--- config.mk ---
export PLATFORM = ihp-sg13g2
export DESIGN_NAME = conv_scheduler
export DESIGN_NICKNAME = d
export VERILOG_FILES = /design/src/rtl/voltmeter_pkg.sv /design/src/rtl/period_timer.sv /design/src/rtl/conv_scheduler.sv
export SDC_FILE = /design/constraint.sdc
export NUM_CORES = 1
export LEC_CHECK = 0
export BUFFER_PORTS_ARGS = -buffer_cell sg13g2_buf_2
export CAP_MARGIN = 5
export CORE_UTILIZATION = 45
export CTS_CLUSTER_DIAMETER = 150
export CTS_CLUSTER_SIZE = 7
export DETAILED_ROUTE_END_ITERATION = 10
export PLACE_DENSITY = 0.74
export SETUP_SLACK_MARGIN = 0.2
export SLEW_MARGIN = 25
export SYNTH_ARGS = -nofsm -noshare
export SYNTH_HDL_FRONTEND = slang
export SYNTH_SLANG_ARGS = --single-unit
--- constraint.sdc ---
create_clock -name clk_i -period 1.35 [get_ports clk_i]
set_input_delay 0.0675 -clock clk_i [delete_from_list [all_inputs] [get_ports clk_i]]
set_output_delay 0.0675 -clock clk_i [all_outputs]
set_load 0.005 [all_outputs]
--- src/rtl/voltmeter_pkg.sv ---
// Shared definitions for the voltmeter digital top.
// Holds the conversion-scheduler state encoding, the range-select width and
// limit, and the auto-range / watchdog constants shared with state_machine.
package voltmeter_pkg;

    localparam int unsigned RANGE_W     = 3;
    localparam int unsigned MAX_RANGE   = 4;        // range 0 is the most sensitive
    localparam int unsigned DOWN_THRESH = 16'd1000; // counts below this step the range down
    localparam int unsigned MAX_RETRY   = 3;        // auto-range retries per request
    localparam int unsigned TIMEOUT     = 20'hFFFFF; // CONVERT watchdog limit in cycles

    typedef enum logic [2:0] {
        StIdle,
        StWaitRef,
        StStart,
        StConvert,
        StEval,
        StPublish
    } sched_state_e;

endpackage

--- src/rtl/period_timer.sv ---
// Continuous-mode period timer.
// Down-counter that pulses tick_o when it reaches zero and then reloads from
// period_i, so a period of P yields one tick every P+1 cycles (P=0 ticks every
// cycle). While en_i is low the counter is held at its reload value.
//
// Ports:
//   clk_i, rst_i   clock, asynchronous active-high reset
//   en_i           run enable (continuous mode)
//   period_i       reload value
//   tick_o         one-cycle tick at count zero
module period_timer #(
    parameter int unsigned PERIOD_W = 16
) (
    input  logic                clk_i,
    input  logic                rst_i,
    input  logic                en_i,
    input  logic [PERIOD_W-1:0] period_i,
    output logic                tick_o
);

    logic [PERIOD_W-1:0] cnt_q, cnt_d;
    logic [PERIOD_W-1:0] cur_cnt;
    // reload_q stands in for "counter holds period_i", so reset and disable
    // follow the live period input without an input-valued reset.
    logic                reload_q, reload_d;

    always_comb begin
        cur_cnt  = reload_q ? period_i : cnt_q;
        cnt_d    = cnt_q;
        reload_d = reload_q;
        tick_o   = 1'b0;
        if (!en_i) begin
            reload_d = 1'b1;
        end else if (cur_cnt == '0) begin
            tick_o   = 1'b1;
            reload_d = 1'b1;
        end else begin
            cnt_d    = cur_cnt - PERIOD_W'(1);
            reload_d = 1'b0;
        end
    end

    always_ff @(posedge clk_i or posedge rst_i) begin
        if (rst_i) begin
            cnt_q    <= '0;
            reload_q <= 1'b1;
        end else begin
            cnt_q    <= cnt_d;
            reload_q <= reload_d;
        end
    end

endmodule

--- src/rtl/conv_scheduler.sv ---
// Conversion scheduler above the measurement state machine/counter pair.
// Merges SPI one-shot and periodic requests into start/done handshakes with the
// measurement engine, auto-ranges on saturation/under-range, publishes a
// range-tagged result and drives a level interrupt.
//
// Optional build macro CONV_TIMEOUT_EN: adds a CONVERT watchdog that raises
// err_o/interrupt_o after TIMEOUT cycles without meas_done_i. Without it,
// CONVERT waits indefinitely and err_o is tied low.
//
// Ports:
//   clk_i, rst_i                 clock, asynchronous active-high reset
//   oneshot_req_i                one-cycle request from SPI decoder
//   cfg_continuous_i/period_i    periodic request enable and period
//   cfg_autorange_i/cfg_range_i  auto-range enable, fixed range otherwise
//   ref_ok_i                     reference good; gates conversion start
//   meas_start_o/meas_range_o    start pulse and range to measurement engine
//   meas_done_i/count_i/sat_i    completion pulse and result from engine
//   result_o/range_o/ovf_o       published result, valid_o strobes on update
//   busy_o                       scheduler not idle
//   overrun_o, err_o             sticky tick-overrun and timeout flags
//   irq_clr_i, interrupt_o       interrupt clear and level interrupt
module conv_scheduler
    import voltmeter_pkg::*;
#(
    parameter int unsigned RESULT_W = 16,
    parameter int unsigned PERIOD_W = 16
) (
    input  logic                clk_i,
    input  logic                rst_i,
    input  logic                oneshot_req_i,
    input  logic                cfg_continuous_i,
    input  logic [PERIOD_W-1:0] cfg_period_i,
    input  logic                cfg_autorange_i,
    input  logic [RANGE_W-1:0]  cfg_range_i,
    input  logic                ref_ok_i,
    output logic                meas_start_o,
    output logic [RANGE_W-1:0]  meas_range_o,
    input  logic                meas_done_i,
    input  logic [RESULT_W-1:0] meas_count_i,
    input  logic                meas_sat_i,
    output logic [RESULT_W-1:0] result_o,
    output logic [RANGE_W-1:0]  result_range_o,
    output logic                result_ovf_o,
    output logic                result_valid_o,
    output logic                busy_o,
    output logic                overrun_o,
    output logic                err_o,
    input  logic                irq_clr_i,
    output logic                interrupt_o
);

    localparam int unsigned RETRY_W = $clog2(MAX_RETRY + 1);

    sched_state_e        state_q, state_d;
    logic                pend_os_q, pend_os_d;
    logic                pend_tk_q, pend_tk_d;
    logic [RANGE_W-1:0]  cur_range_q, cur_range_d;
    logic [RANGE_W-1:0]  conv_range_q, conv_range_d;
    logic                auto_q, auto_d;
    logic [RETRY_W-1:0]  retry_q, retry_d;
    logic [RESULT_W-1:0] count_q, count_d;
    logic                sat_q, sat_d;
    logic [RESULT_W-1:0] result_q, result_d;
    logic [RANGE_W-1:0]  result_range_q, result_range_d;
    logic                result_ovf_q, result_ovf_d;
    logic                interrupt_q, interrupt_d;
    logic                overrun_q, overrun_d;

    logic tick;
    logic timeout_evt;
    logic can_retry;
    logic step_up;
    logic step_dn;

`ifdef CONV_TIMEOUT_EN
    localparam int unsigned WDOG_W = $clog2(TIMEOUT + 1);
    logic [WDOG_W-1:0] wdog_q, wdog_d;
    logic              err_q, err_d;
`endif

    period_timer #(
        .PERIOD_W (PERIOD_W)
    ) u_period_timer (
        .clk_i    (clk_i),
        .rst_i    (rst_i),
        .en_i     (cfg_continuous_i),
        .period_i (cfg_period_i),
        .tick_o   (tick)
    );

    assign can_retry = retry_q < RETRY_W'(MAX_RETRY);
    assign step_up   = auto_q && sat_q && (conv_range_q < RANGE_W'(MAX_RANGE)) && can_retry;
    assign step_dn   = auto_q && !sat_q && (count_q < RESULT_W'(DOWN_THRESH)) &&
                       (conv_range_q != '0) && can_retry;

    always_comb begin
        state_d        = state_q;
        pend_os_d      = pend_os_q;
        pend_tk_d      = pend_tk_q;
        cur_range_d    = cur_range_q;
        conv_range_d   = conv_range_q;
        auto_d         = auto_q;
        retry_d        = retry_q;
        count_d        = count_q;
        sat_d          = sat_q;
        result_d       = result_q;
        result_range_d = result_range_q;
        result_ovf_d   = result_ovf_q;
        interrupt_d    = interrupt_q;
        overrun_d      = overrun_q;
        timeout_evt    = 1'b0;
        meas_start_o   = 1'b0;
        result_valid_o = 1'b0;
`ifdef CONV_TIMEOUT_EN
        wdog_d         = wdog_q;
        err_d          = err_q;
`endif

        // IDLE consumes live requests as well as latched ones, which is what
        // gives the two-cycle request-to-start latency; one conversion serves all.
        if (state_q == StIdle) begin
            pend_os_d = 1'b0;
            pend_tk_d = 1'b0;
        end else begin
            pend_os_d = pend_os_q | oneshot_req_i;
            pend_tk_d = pend_tk_q | tick;
        end

        unique case (state_q)
            StIdle: begin
                if (pend_os_q || pend_tk_q || oneshot_req_i || tick) begin
                    state_d = StWaitRef;
                end
            end
            StWaitRef: begin
                // Config is sampled here and held for the rest of the request.
                auto_d       = cfg_autorange_i;
                conv_range_d = cfg_autorange_i ? cur_range_q : cfg_range_i;
                if (ref_ok_i) begin
                    state_d = StStart;
                end
            end
            StStart: begin
                meas_start_o = 1'b1;
                state_d      = StConvert;
`ifdef CONV_TIMEOUT_EN
                wdog_d       = '0;
`endif
            end
            StConvert: begin
                if (meas_done_i) begin
                    count_d = meas_count_i;
                    sat_d   = meas_sat_i;
                    state_d = StEval;
                end
`ifdef CONV_TIMEOUT_EN
                else if (wdog_q == WDOG_W'(TIMEOUT - 1)) begin
                    timeout_evt = 1'b1;
                    err_d       = 1'b1;
                    retry_d     = '0;
                    state_d     = StIdle;
                end else begin
                    wdog_d = wdog_q + WDOG_W'(1);
                end
`endif
            end
            StEval: begin
                if (step_up) begin
                    conv_range_d = conv_range_q + RANGE_W'(1);
                    cur_range_d  = conv_range_q + RANGE_W'(1);
                    retry_d      = retry_q + RETRY_W'(1);
                    state_d      = StStart;
                end else if (step_dn) begin
                    conv_range_d = conv_range_q - RANGE_W'(1);
                    cur_range_d  = conv_range_q - RANGE_W'(1);
                    retry_d      = retry_q + RETRY_W'(1);
                    state_d      = StStart;
                end else begin
                    // Results are loaded here so they are valid alongside the strobe.
                    result_d       = count_q;
                    result_range_d = conv_range_q;
                    result_ovf_d   = sat_q;
                    state_d        = StPublish;
                end
            end
            StPublish: begin
                result_valid_o = 1'b1;
                retry_d        = '0;
                state_d        = StIdle;
            end
            default: state_d = StIdle;
        endcase

        // Clear first so a coincident set event wins.
        if (irq_clr_i) begin
            interrupt_d = 1'b0;
            overrun_d   = 1'b0;
`ifdef CONV_TIMEOUT_EN
            if (!timeout_evt) begin
                err_d = 1'b0;
            end
`endif
        end
        if (state_q == StPublish || timeout_evt) begin
            interrupt_d = 1'b1;
        end
        if (tick && pend_tk_q) begin
            overrun_d = 1'b1;
        end
    end

    always_ff @(posedge clk_i or posedge rst_i) begin
        if (rst_i) begin
            state_q        <= StIdle;
            pend_os_q      <= 1'b0;
            pend_tk_q      <= 1'b0;
            cur_range_q    <= '0;
            conv_range_q   <= '0;
            auto_q         <= 1'b0;
            retry_q        <= '0;
            count_q        <= '0;
            sat_q          <= 1'b0;
            result_q       <= '0;
            result_range_q <= '0;
            result_ovf_q   <= 1'b0;
            interrupt_q    <= 1'b0;
            overrun_q      <= 1'b0;
        end else begin
            state_q        <= state_d;
            pend_os_q      <= pend_os_d;
            pend_tk_q      <= pend_tk_d;
            cur_range_q    <= cur_range_d;
            conv_range_q   <= conv_range_d;
            auto_q         <= auto_d;
            retry_q        <= retry_d;
            count_q        <= count_d;
            sat_q          <= sat_d;
            result_q       <= result_d;
            result_range_q <= result_range_d;
            result_ovf_q   <= result_ovf_d;
            interrupt_q    <= interrupt_d;
            overrun_q      <= overrun_d;
        end
    end

`ifdef CONV_TIMEOUT_EN
    always_ff @(posedge clk_i or posedge rst_i) begin
        if (rst_i) begin
            wdog_q <= '0;
            err_q  <= 1'b0;
        end else begin
            wdog_q <= wdog_d;
            err_q  <= err_d;
        end
    end
    assign err_o = err_q;
`else
    assign err_o = 1'b0;
`endif

    assign meas_range_o   = conv_range_q;
    assign result_o       = result_q;
    assign result_range_o = result_range_q;
    assign result_ovf_o   = result_ovf_q;
    assign busy_o         = (state_q != StIdle);
    assign overrun_o      = overrun_q;
    assign interrupt_o    = interrupt_q;

endmodule
==> key figures, run 1 <==
Outcome
  – Status: complete, but fails checks
  – Failing checks: max-fanout violations, negative setup slack

STA
  – Max-fanout violation count: 1
  – RSZ-0062 raised after global routing: yes
  – # setup viols final: 20
  – Final Hold Viols: 0
  – Worst slew margin: about nine tenths
  – Clock Skew: 0.0156 ns
  – Worst slew pin tran: between 0.2 and 0.25 ns
  – Clock period minus worst slack: 1.49 ns
  – Fmax: 672 MHz
  – Slew Limit Fails: 0
  – Final period util: 110%
  – Setup slack after layout: -0.138 ns

Clocking
  – Worst-path clk slew: 0.03 ns
  – Number of H-tree levels: 4
  – Root buf cell: buf_4
  – Worst-Skew Late Latency: 0.34 ns
  – Num CTS Buffers: 17
  – Clock Path Buffers: 2
  – Clock Sinks: 70
  – CTS tree: done

Route
  – Vias: 3474
  – Metal4 Wirelength: 403 um
  – Pre-antenna DRT Iters: 4
  – Top Metal Used: Metal4
  – Vias per cell: 5.87
  – Final ANT Viol Nets: 0
  – Average routed wire per standard cell: 24.7 um
  – DRT Wirelength: 14600 um
  – WL Metal2: 8420 um
  – DRC Markers: 0
  – Iteration-0 DRC Markers: 185
  – Metal3 WL: 5820 um

Synthesis
  – Main synth FF type: dfrbpq_1
  – Yosys top cell area share: about half
  – Number of library cell types mapped by synthesis: 34
  – Synth area leaders: dfrbpq_1 50%, mux2_1 13%, o21ai_1 4.9%
  – Top cell type by total area after synthesis: dfrbpq_1
  – Warnings from Yosys: 1
  – Synth cell count leaders: 70 x dfrbpq_1, 49 x mux2_1, 37 x o21ai_1, 24 x nand2_1, 23 x nor2_1
  – Syn_area_per_cell: 18.0 um^2
  – Dominant cell by count in the synthesized netlist: dfrbpq_1
  – Yosys reg bits: 70
  – Register area share after synthesis: 50.3%
  – Mapped Cells: 379
  – Net count after synthesis: 423
  – Synthesized cell area: 6820 um^2

Setup path
  – Critical path class: reg -> reg
  – Slowest cell on the critical path: o21ai_1
  – Crit path max-delay family: compound AO/OA/AOI/OAI gates
  – FF-to-FF Start: u_period_timer.reload_q$_DFF_PP1_
  – Max incr delay on CP: 0.22 ns
  – Max FO, Critical Path: 6
  – Crit path launch type: flop
  – Critical Path Sink Type: flop
  – Cells on worst reg2reg path: 9
  – Worst endpoint required time: 1.53 ns
  – Critical Path, Cell by Cell: buf_1 -> buf_2 -> nor3_2 -> a21o_1 -> nand4_1 -> o21ai_1 -> buf_4 -> nor2_2 -> a221oi_1
  – R2R Setup Slk: -0.14 ns
  – RR Endpoint: u_period_timer.cnt_q[11]$_DFFE_PP0P_
  – Crit path arrival time: 1.67 ns
  – Buf+Inv Stages, Crit Path: 3

Floorplan
  – Core Area: 14800 um^2
  – Die H: 158 um
  – Die X: 158 um
  – Ports: 73
  – Rows: 32
  – Starting Density: 46.1%
  – Die area: 25000 um^2
  – Tap Cells: 0

Placement
  – Dpl cells: around 500
  – DP HPWL: 10300 um
  – Routability cong.: 0.491
  – Post-DP Area: just under 8000 um^2
  – IO Port Bufs: 71

Power
  – Int Pwr: 5.94 mW
  – Net Sw Power: 1.80 mW
  – Clock share of power: 20.3%
  – Peak VDD IR: roughly 16 mV
  – Pleak: approximately 400 nW
  – Sequential power share: 54.2%
  – Total Power: 7.74 mW
  – PwrDens: between 800 and 900 nW/um^2
  – Sw frac: 23.2%
  – Combinational share of power: 25.5%

Min path
  – HP Class: in -> reg
  – Worst Hold Depth: 3
  – Hold path endpoint: u_period_timer.cnt_q[11]$_DFFE_PP0P_
  – Min-delay src: cfg_period_i[11]

Global routing
  – Initial antenna violation count: 0
  – Global Route Usage Sum: 7.84%
  – Vias in the first global route: about 3600
  – Largest net degree at the start of global routing: 17
  – First-pass GRT wire length: roughly 22000 um
  – GRT overflow: 0

Finish
  – Layout cell share with drive strength beyond 1: 27.5%
  – N_diodes: 0
  – Synth-to-Final Area Change: 37.3%
  – Layout Cells excl Fill: 592
  – Fin area: roughly 9400 um^2
  – Final #Nets: 624

Run
  – Max_cap viols: 0
[cell families after synthesis]
kind of cell	after synthesis	share of synthesized area, %
compound gates	80	12.1
xor+xnor	8	1.70
buf+inv	40	4.82
flops	70	50.3
mux	49	13.0
other cells	1	0.106
simple gates	131	17.9
[cells in the final DEF, fill, tap and decap left out, types with 4 or more instances in the layout]
master | Yosys | routed
buf_2 | 5 | 89
buf_1 | 11 | 77
dfrbpq_1 | 70 | 59
mux2_1 | 49 | 48
o21ai_1 | 37 | 37
inv_1 | 20 | 27
buf_8 | 4 | 26
dlygate4sd3_1 | 0 | 24
nand2_1 | 24 | 22
nor2_1 | 23 | 21
a21o_1 | 15 | 15
a21oi_1 | 14 | 12
nand2b_1 | 12 | 12
dfrbpq_2 | 0 | 11
nor3_2 | 0 | 8
and2_1 | 9 | 8
nand3_1 | 8 | 8
a22oi_1 | 8 | 8
or2_1 | 7 | 7
nand4_1 | 6 | 6
nor3_1 | 14 | 6
nor4_2 | 3 | 5
xnor2_1 | 5 | 5
nor2b_1 | 6 | 5
a221oi_1 | 5 | 5
or4_1 | 4 | 4
buf_4 | 0 | 4
[per-stage QoR]
stage	worst slack, ns	hold slack, ns	util [%]	TNS (ns)
after CTS	-0.0695	0.00390	62.0	-0.492
after detailed placement	-0.108	0.242	53.7	-0.619
after global routing	-0.222	-0.00646	63.2	-2.85
after global placement	-0.00212	0.249	53.7	-0.00212
final	-0.138	0.0214	63.2	-1.26
after floorplan	0.0418	0.163	-	0
[worst reg2reg max path, stage delays in order (launching register included)]
cell and delay (ns):
dfrbpq_2 0.21, buf_1 0.08, buf_2 0.09, nor3_2 0.09, a21o_1 0.12, nand4_1 0.14
o21ai_1 0.22, buf_4 0.19, nor2_2 0.05, a221oi_1 0.15
[power groups by stage]
stage	Combinational (mW)	Sequential, mW	Clock [mW]
floorplan	1.08	4.12	0
global route	2.15	4.26	1.69
detailed placement	1.70	4.20	0
global placement	1.66	4.16	0
finish	1.98	4.20	1.57
CTS	1.89	4.19	1.60
[area by class of cell]
type | count | area (um^2)
clock buffers | 21 | 421
clock inverters | 10 | 54.4
fillers | 758 | 5450
inverters | 20 | 114
multi-input cells | 268 | 3170
flip-flops and latches | 70 | 3450
tie cells | 1 | 7.26
repair buffers | 202 | 2140
[flip-flops by register name (all words and copies together), names as in the netlist]
signal                   cells
u_period_timer.cnt_q        16
overrun_o                    1
retry_q                      2
u_period_timer.reload_q      1
interrupt_o                  1
state_q                      3
count_q                     16
cur_range_q                  3
auto_q                       1
result_ovf_o                 1
meas_range_o                 3
result_range_o               3
result_o                    16
pend_os_q                    1
sat_q                        1
pend_tk_q                    1
[worst max path at each step]
stage	from	endpoint	slack [ns]	depth (start not counted)
5_1_grt	u_period_timer.reload_q$_DFF_PP1_	u_period_timer.cnt_q[11]$_DFFE_PP0P_	-0.22	9
2_1_floorplan	u_period_timer.reload_q$_DFF_PP1_	u_period_timer.cnt_q[11]$_DFFE_PP0P_	0.04	7
3_3_place_gp	u_period_timer.reload_q$_DFF_PP1_	u_period_timer.cnt_q[12]$_DFFE_PP0P_	-0.002	9
6_report	u_period_timer.reload_q$_DFF_PP1_	u_period_timer.cnt_q[11]$_DFFE_PP0P_	-0.14	9
4_1_cts	u_period_timer.reload_q$_DFF_PP1_	u_period_timer.cnt_q[11]$_DFFE_PP0P_	-0.07	7
3_5_place_dp	u_period_timer.reload_q$_DFF_PP1_	u_period_timer.cnt_q[11]$_DFFE_PP0P_	-0.11	8
[timing repair]
item / 4_1_cts / 5_1_grt
gates resized for setup: 33 / 17
endpoints found under the hold margin: 26 / 0
endpoints found under the setup margin: 42 / 60
setup buffers: 25 / 11
hold buffers: 24 / 0
pin swaps: 19 / 18
[metal layers]
layer   up-vias  track usage [%]
Metal5        -                0
Metal4        0           0.0550
Metal3       87             11.7
Metal2     1578             20.6
Metal1     1809                -
Power figures use the tool's default switching activity.
==> run 2, diff against run 1 <==
--- a/config.mk
+++ b/config.mk
@@ -11,7 +11,7 @@
 export CTS_CLUSTER_DIAMETER = 150
 export CTS_CLUSTER_SIZE = 7
 export DETAILED_ROUTE_END_ITERATION = 10
-export PLACE_DENSITY = 0.74
+export PLACE_DENSITY = 0.7
 export SETUP_SLACK_MARGIN = 0.2
 export SLEW_MARGIN = 25
 export SYNTH_ARGS = -nofsm -noshare
==> key figures, run 2 (synthesized netlist as in run 1, its figures left out) <==
Power
  – PwrDens: 828 nW/um^2
  – Pleak: about 410 nW
  – Clock share of power: 20.3%
  – Int Pwr: 5.92 mW
  – Net Sw Power: 1.77 mW
  – Combinational share of power: 24.8%
  – Sw frac: between 20% and 30%
  – Peak VDD IR: 17.2 mV
  – Sequential power share: 54.9%

STA
  – # setup viols final: 16
  – Worst slew margin: 90.7%
  – Clock Skew: 0.00699 ns
  – Fmax: 710 MHz
  – Setup TNS: -0.591 ns
  – Hold slack final: 0.0162 ns
  – Clock period minus worst slack: 1.41 ns
  – Setup slack after layout: -0.0580 ns
  – RSZ-0062 raised after global routing: yes
  – Worst slew pin tran: 0.234 ns
  – Slew Limit Fails: 0
  – Final period util: 104%
  – Final Hold Viols: 0
  – Max-fanout violation count: 1

Route
  – Final ANT Viol Nets: 0
  – Top Metal Used: Metal4
  – Pre-antenna DRT Iters: 4
  – Metal4 Wirelength: between 400 and 500 um
  – Vias: 3482
  – Metal3 WL: 5500 um
  – DRT Wirelength: 14300 um
  – WL Metal2: roughly 8400 um
  – Average routed wire per standard cell: 24.2 um
  – Iteration-0 DRC Markers: between 200 and 250
  – Vias per cell: between 5 and 6
  – DRC Markers: 0

Finish
  – Layout cell share with drive strength beyond 1: approximately 28%
  – Layout Cells excl Fill: a little under 600
  – Most frequent cells in the layout: 94 x buf_2, 79 x buf_1, 59 x dfrbpq_1, 47 x mux2_1, 37 x o21ai_1
  – Final #Nets: 624
  – Most common cell after layout, fill and taps aside: buf_2
  – N_diodes: 0
  – Synth-to-Final Area Change: 36.1%
  – Fill count: 766

Outcome
  – Status: complete, but fails checks
  – Failing checks: max-fanout violations, negative setup slack

Clocking
  – Number of H-tree levels: 4
  – Clock Sinks: 70
  – Root buf cell: buf_4
  – Worst-path clk slew: ~0.040 ns
  – Worst-Skew Late Latency: around 0.33 ns
  – CTS tree: done
  – Num CTS Buffers: 17
  – Clock Path Buffers: 2

Setup path
  – Worst endpoint required time: 1.53 ns
  – Max FO, Critical Path: 7
  – Slowest cell on the critical path: dfrbpq_2
  – Critical path class: reg -> reg
  – Crit path arrival time: around 1.6 ns
  – Max incr delay on CP: 0.22 ns
  – Critical Path Sink Type: flop
  – Critical Path, Cell by Cell: buf_8 -> nor2b_2 -> a22oi_1 -> buf_1 -> buf_1 -> nor4_2 -> buf_4 -> nand2_2 -> xor2_1 -> a221oi_1
  – Crit path launch type: flop
  – Crit-path most repeated cell: buf_1

Floorplan
  – Ports: 73
  – Starting Density: a little under half
  – Core Area: 14800 um^2
  – Die H: approximately 160 um
  – Die X: 158 um
  – Die area: 25000 um^2
  – Rows: 32
  – Tap Cells: 0

Global routing
  – Largest net degree at the start of global routing: 17
  – GRT overflow: 0
  – First-pass GRT wire length: 22200 um
  – Initial antenna violation count: 0
  – Global Route Usage Sum: 7.77%
  – Vias in the first global route: 3484

Placement
  – Dpl cells: 505
  – Routability cong.: ~0.48
  – DP HPWL: 10300 um
  – IO Port Bufs: 71

Min path
  – HP Class: in -> reg

Run
  – Max_cap viols: 0
[run 2: power groups by stage]
stage / clock network [mW] / logic [mW] / registers, mW
3_3_place_gp: 0 / 1.65 / 4.18
4_1_cts: 1.59 / 1.86 / 4.19
6_report: 1.56 / 1.91 / 4.22
5_1_grt: 1.68 / 2.08 / 4.28
2_1_floorplan: 0 / 1.08 / 4.12
3_5_place_dp: 0 / 1.69 / 4.19
[run 2: path summary, 6_finish.rpt]
kind / to / slack (ns) / startpoint / depth (start not counted)
setup / recovery: u_period_timer.cnt_q[11]$_DFFE_PP0P_ / -0.06 / u_period_timer.reload_q$_DFF_PP1_ / 10
hold / removal: state_q[1]$_DFFE_PP0P_ / 0.02 / meas_done_i / 4
setup reg to reg: u_period_timer.cnt_q[11]$_DFFE_PP0P_ / -0.06 / u_period_timer.reload_q$_DFF_PP1_ / 10
hold reg to reg: cur_range_q[1]$_DFFE_PP0P_ / 0.28 / cur_range_q[1]$_DFFE_PP0P_ / 2
max in group asynchronous: result_o[13]$_DFFE_PP0P_ / 0.87 / rst_i / 4
min in group asynchronous: u_period_timer.cnt_q[7]$_DFFE_PP0P_ / 0.08 / rst_i / 3
[run 2: worst max-delay path, delay by kind of cell (launching register included)]
kind	cells	cell delay, ns
xor gates and xnor gates	1	0.10
DFF	1	0.22
AOI/OAI and AO/OA	2	0.26
and+or+nand+nor	3	0.29
buffers and inverters	4	0.40
[run 2: layer usage]
layer | vias to the layer above | track usage [%]
Metal2 | 1582 | 21.5
Metal5 | - | 0
Metal3 | 92 | 10.8
Metal4 | 0 | 0.0916
Metal1 | 1808 | -
[run 2: timing repair]
action | CTS | global route
pin swaps | 21 | 19
hold buffers | 23 | 0
endpoints found under the setup margin | 47 | 57
resized for setup | 37 | 15
setup buffers | 24 | 9
cloned | 0 | 0
endpoints found under the hold margin | 24 | 0
[run 2: stage by stage]
stage               total power [mW]  setup slack [ns]  utilization (%)  cell area (um^2)
floorplan                       5.20            0.0418                -              6900
global placement                5.83           -0.0255             53.5              7920
detailed placement              5.89            -0.137             53.5              7920
CTS                             7.64           -0.0618             61.9              9170
global route                    8.04            -0.161             62.7              9280
finish                          7.69           -0.0580             62.7              9280
[run 2: layout make-up]
cell class                      count  area [um^2]  area share (%)
Clock inverter                     10         54.4           0.586
Clock buffer                       22          428            4.61
Multi-Input combinational cell    268         3170            34.1
Sequential cell                    70         3450            37.2
Tie cell                            1         7.26          0.0782
Inverter                           20          112            1.21
Timing Repair Buffer              202         2060            22.2
==> run 3, diff against run 2 <==
--- a/config.mk
+++ b/config.mk
@@ -12,7 +12,7 @@
 export CTS_CLUSTER_SIZE = 7
 export DETAILED_ROUTE_END_ITERATION = 10
 export PLACE_DENSITY = 0.7
-export SETUP_SLACK_MARGIN = 0.2
+export SETUP_SLACK_MARGIN = 0.3
 export SLEW_MARGIN = 25
 export SYNTH_ARGS = -nofsm -noshare
 export SYNTH_HDL_FRONTEND = slang
==> key figures, run 3 (synthesized netlist as in run 1, its figures left out) <==
Outcome
  – Status: complete, but fails checks
  – Failing checks: max-fanout violations, negative setup slack

Setup path
  – Crit path max-delay family: buffers and inverters
  – Cells on worst reg2reg path: 12
  – Buf+Inv Stages, Crit Path: 6
  – Worst endpoint required time: 1.55 ns
  – Critical Path Sink Type: flop
  – Max FO, Critical Path: 8
  – Crit path launch type: flop
  – Worst path depth: 12
  – Max incr delay on CP: between 0.2 and 0.25 ns
  – Crit-path most repeated cell: buf_8
  – Slowest cell on the critical path: dfrbpq_2
  – Critical path class: reg -> reg
  – Crit path arrival time: 1.67 ns
  – Critical Path, Cell by Cell: buf_16 -> buf_16 -> buf_8 -> or3_1 -> o21ai_1 -> nand4_1 -> o21ai_1 -> buf_2 -> buf_8 -> buf_8 -> nand2b_1 -> a221oi_1

Global routing
  – GRT overflow: 0
  – Largest net degree at the start of global routing: 17
  – Vias in the first global route: 3727
  – First-pass GRT wire length: 23200 um
  – Global Route Usage Sum: 8.09%
  – Initial antenna violation count: 0

Route
  – Pre-antenna DRT Iters: 4
  – Final ANT Viol Nets: 0
  – Vias: 3587
  – Vias per cell: 5.72
  – Iteration-0 DRC Markers: 232
  – Average routed wire per standard cell: 24.0 um
  – DRT Wirelength: 15100 um
  – DRC Markers: 0

Min path
  – Worst Hold Depth: 4
  – HP Class: in -> reg

Power
  – Total Power: 7.88 mW
  – PwrDens: 786 nW/um^2
  – Peak VDD IR: roughly 14 mV
  – Pleak: 392 nW

STA
  – Final Hold Viols: 0
  – # setup viols final: 20
  – Setup TNS: -1.53 ns
  – Clock period minus worst slack: 1.47 ns
  – Fmax: 679 MHz
  – Setup slack after layout: -0.123 ns
  – Max-fanout violation count: 1
  – Slew Limit Fails: 0
  – Worst slew margin: 89.9%
  – Final period util: 109%
  – RSZ-0062 raised after global routing: yes
  – Worst slew pin tran: ~0.25 ns
  – Clock Skew: 0.00673 ns

Floorplan
  – Die H: 158 um
  – Die X: 158 um
  – Starting Density: a little under half
  – Tap Cells: 0
  – Rows: 32
  – Core Area: 14800 um^2
  – Ports: 73
  – Die area: between 20000 and 25000 um^2

Placement
  – Dpl cells: 520
  – DP HPWL: just over 10000 um
  – Routability cong.: 0.525
  – IO Port Bufs: between 70 and 80

Finish
  – N_diodes: 0
  – Fill count: 678
  – Layout Cells excl Fill: 627
  – Sequential Area: between 3000 and 4000 um^2
  – Synth-to-Final Area Change: 47.2%
  – Layout cell share with drive strength beyond 1: 30.1%
  – Final #Nets: 659
  – Area of the multi-input gates: 3200 um^2
  – Most common cell after layout, fill and taps aside: buf_1
  – Most frequent cells in the layout: 95 x buf_1, 86 x buf_2, 56 x dfrbpq_1, 49 x mux2_1, 39 x buf_8

Clocking
  – Number of H-tree levels: 4
  – Worst-path clk slew: roughly 0.04 ns
  – CTS tree: done
  – Root buf cell: buf_4
  – Num CTS Buffers: 17
  – Clock Sinks: 70
  – Clock Path Buffers: 2
  – Worst-Skew Late Latency: 0.33 ns

Run
  – Max_cap viols: 0
run 3: cell type report:
class                   count  area share, %
clock buffers              21           4.20
clock inverters            10          0.542
inverters                  20           1.12
multi-input cells         268           31.9
flip-flops and latches     70           34.4
tie cells                   1         0.0723
repair buffers            237           27.7
run 3: final timing paths:
check	from	to	slack [ns]
max	u_period_timer.reload_q$_DFF_PP1_	u_period_timer.cnt_q[6]$_DFFE_PP0P_	-0.12
min	cfg_range_i[2]	meas_range_o[2]$_DFFE_PP0P_	0.03
max reg2reg	u_period_timer.reload_q$_DFF_PP1_	u_period_timer.cnt_q[6]$_DFFE_PP0P_	-0.12
min reg2reg	cur_range_q[0]$_DFFE_PP0P_	cur_range_q[0]$_DFFE_PP0P_	0.29
max in group asynchronous	rst_i	cur_range_q[1]$_DFFE_PP0P_	0.49
min in group asynchronous	rst_i	result_o[9]$_DFFE_PP0P_	0.35
run 3: routing by layer:
layer | global-route usage, % | wire [um] | vias to the layer above
Metal1 | - | - | 1885
Metal2 | 21.1 | 8370 | 1627
Metal3 | 12.3 | 6240 | 75
Metal4 | 0 | 442 | 0
Metal5 | 0 | 0 | -
run 3: worst reg2reg max path: stages, from the launching register on:
cell and delay [ns]:
dfrbpq_2 0.21, buf_16 0.09, buf_16 0.07, buf_8 0.07, or3_1 0.14, o21ai_1 0.06
nand4_1 0.16, o21ai_1 0.15, buf_2 0.12, buf_8 0.09, buf_8 0.07, nand2b_1 0.07
a221oi_1 0.06
run 3: power by group:
part,internal [mW],switching [mW],total (mW)
clock network,0.948,0.593,1.54
registers,3.89,0.320,4.21
logic,1.24,0.896,2.14
run 3: stage by stage:
step	utilization [%]	setup WS (ns)	instance area [um^2]	hold WS (ns)
detailed placement	54.7	-0.274	8100	0.239
CTS	64.9	-0.0795	9610	0.00959
global placement	54.6	-0.0244	8080	0.242
global route	67.8	-0.230	10000	0.0140
finish	67.8	-0.123	10000	0.0339
floorplan	-	0.0418	6960	0.163
run 3: timing repair:
item,in CTS,in global routing
setup buffers,34,17
endpoints found under the hold margin,28,0
endpoints found under the setup margin,65,63
hold buffers,25,0
gates resized for setup,51,41
pin swaps,20,19
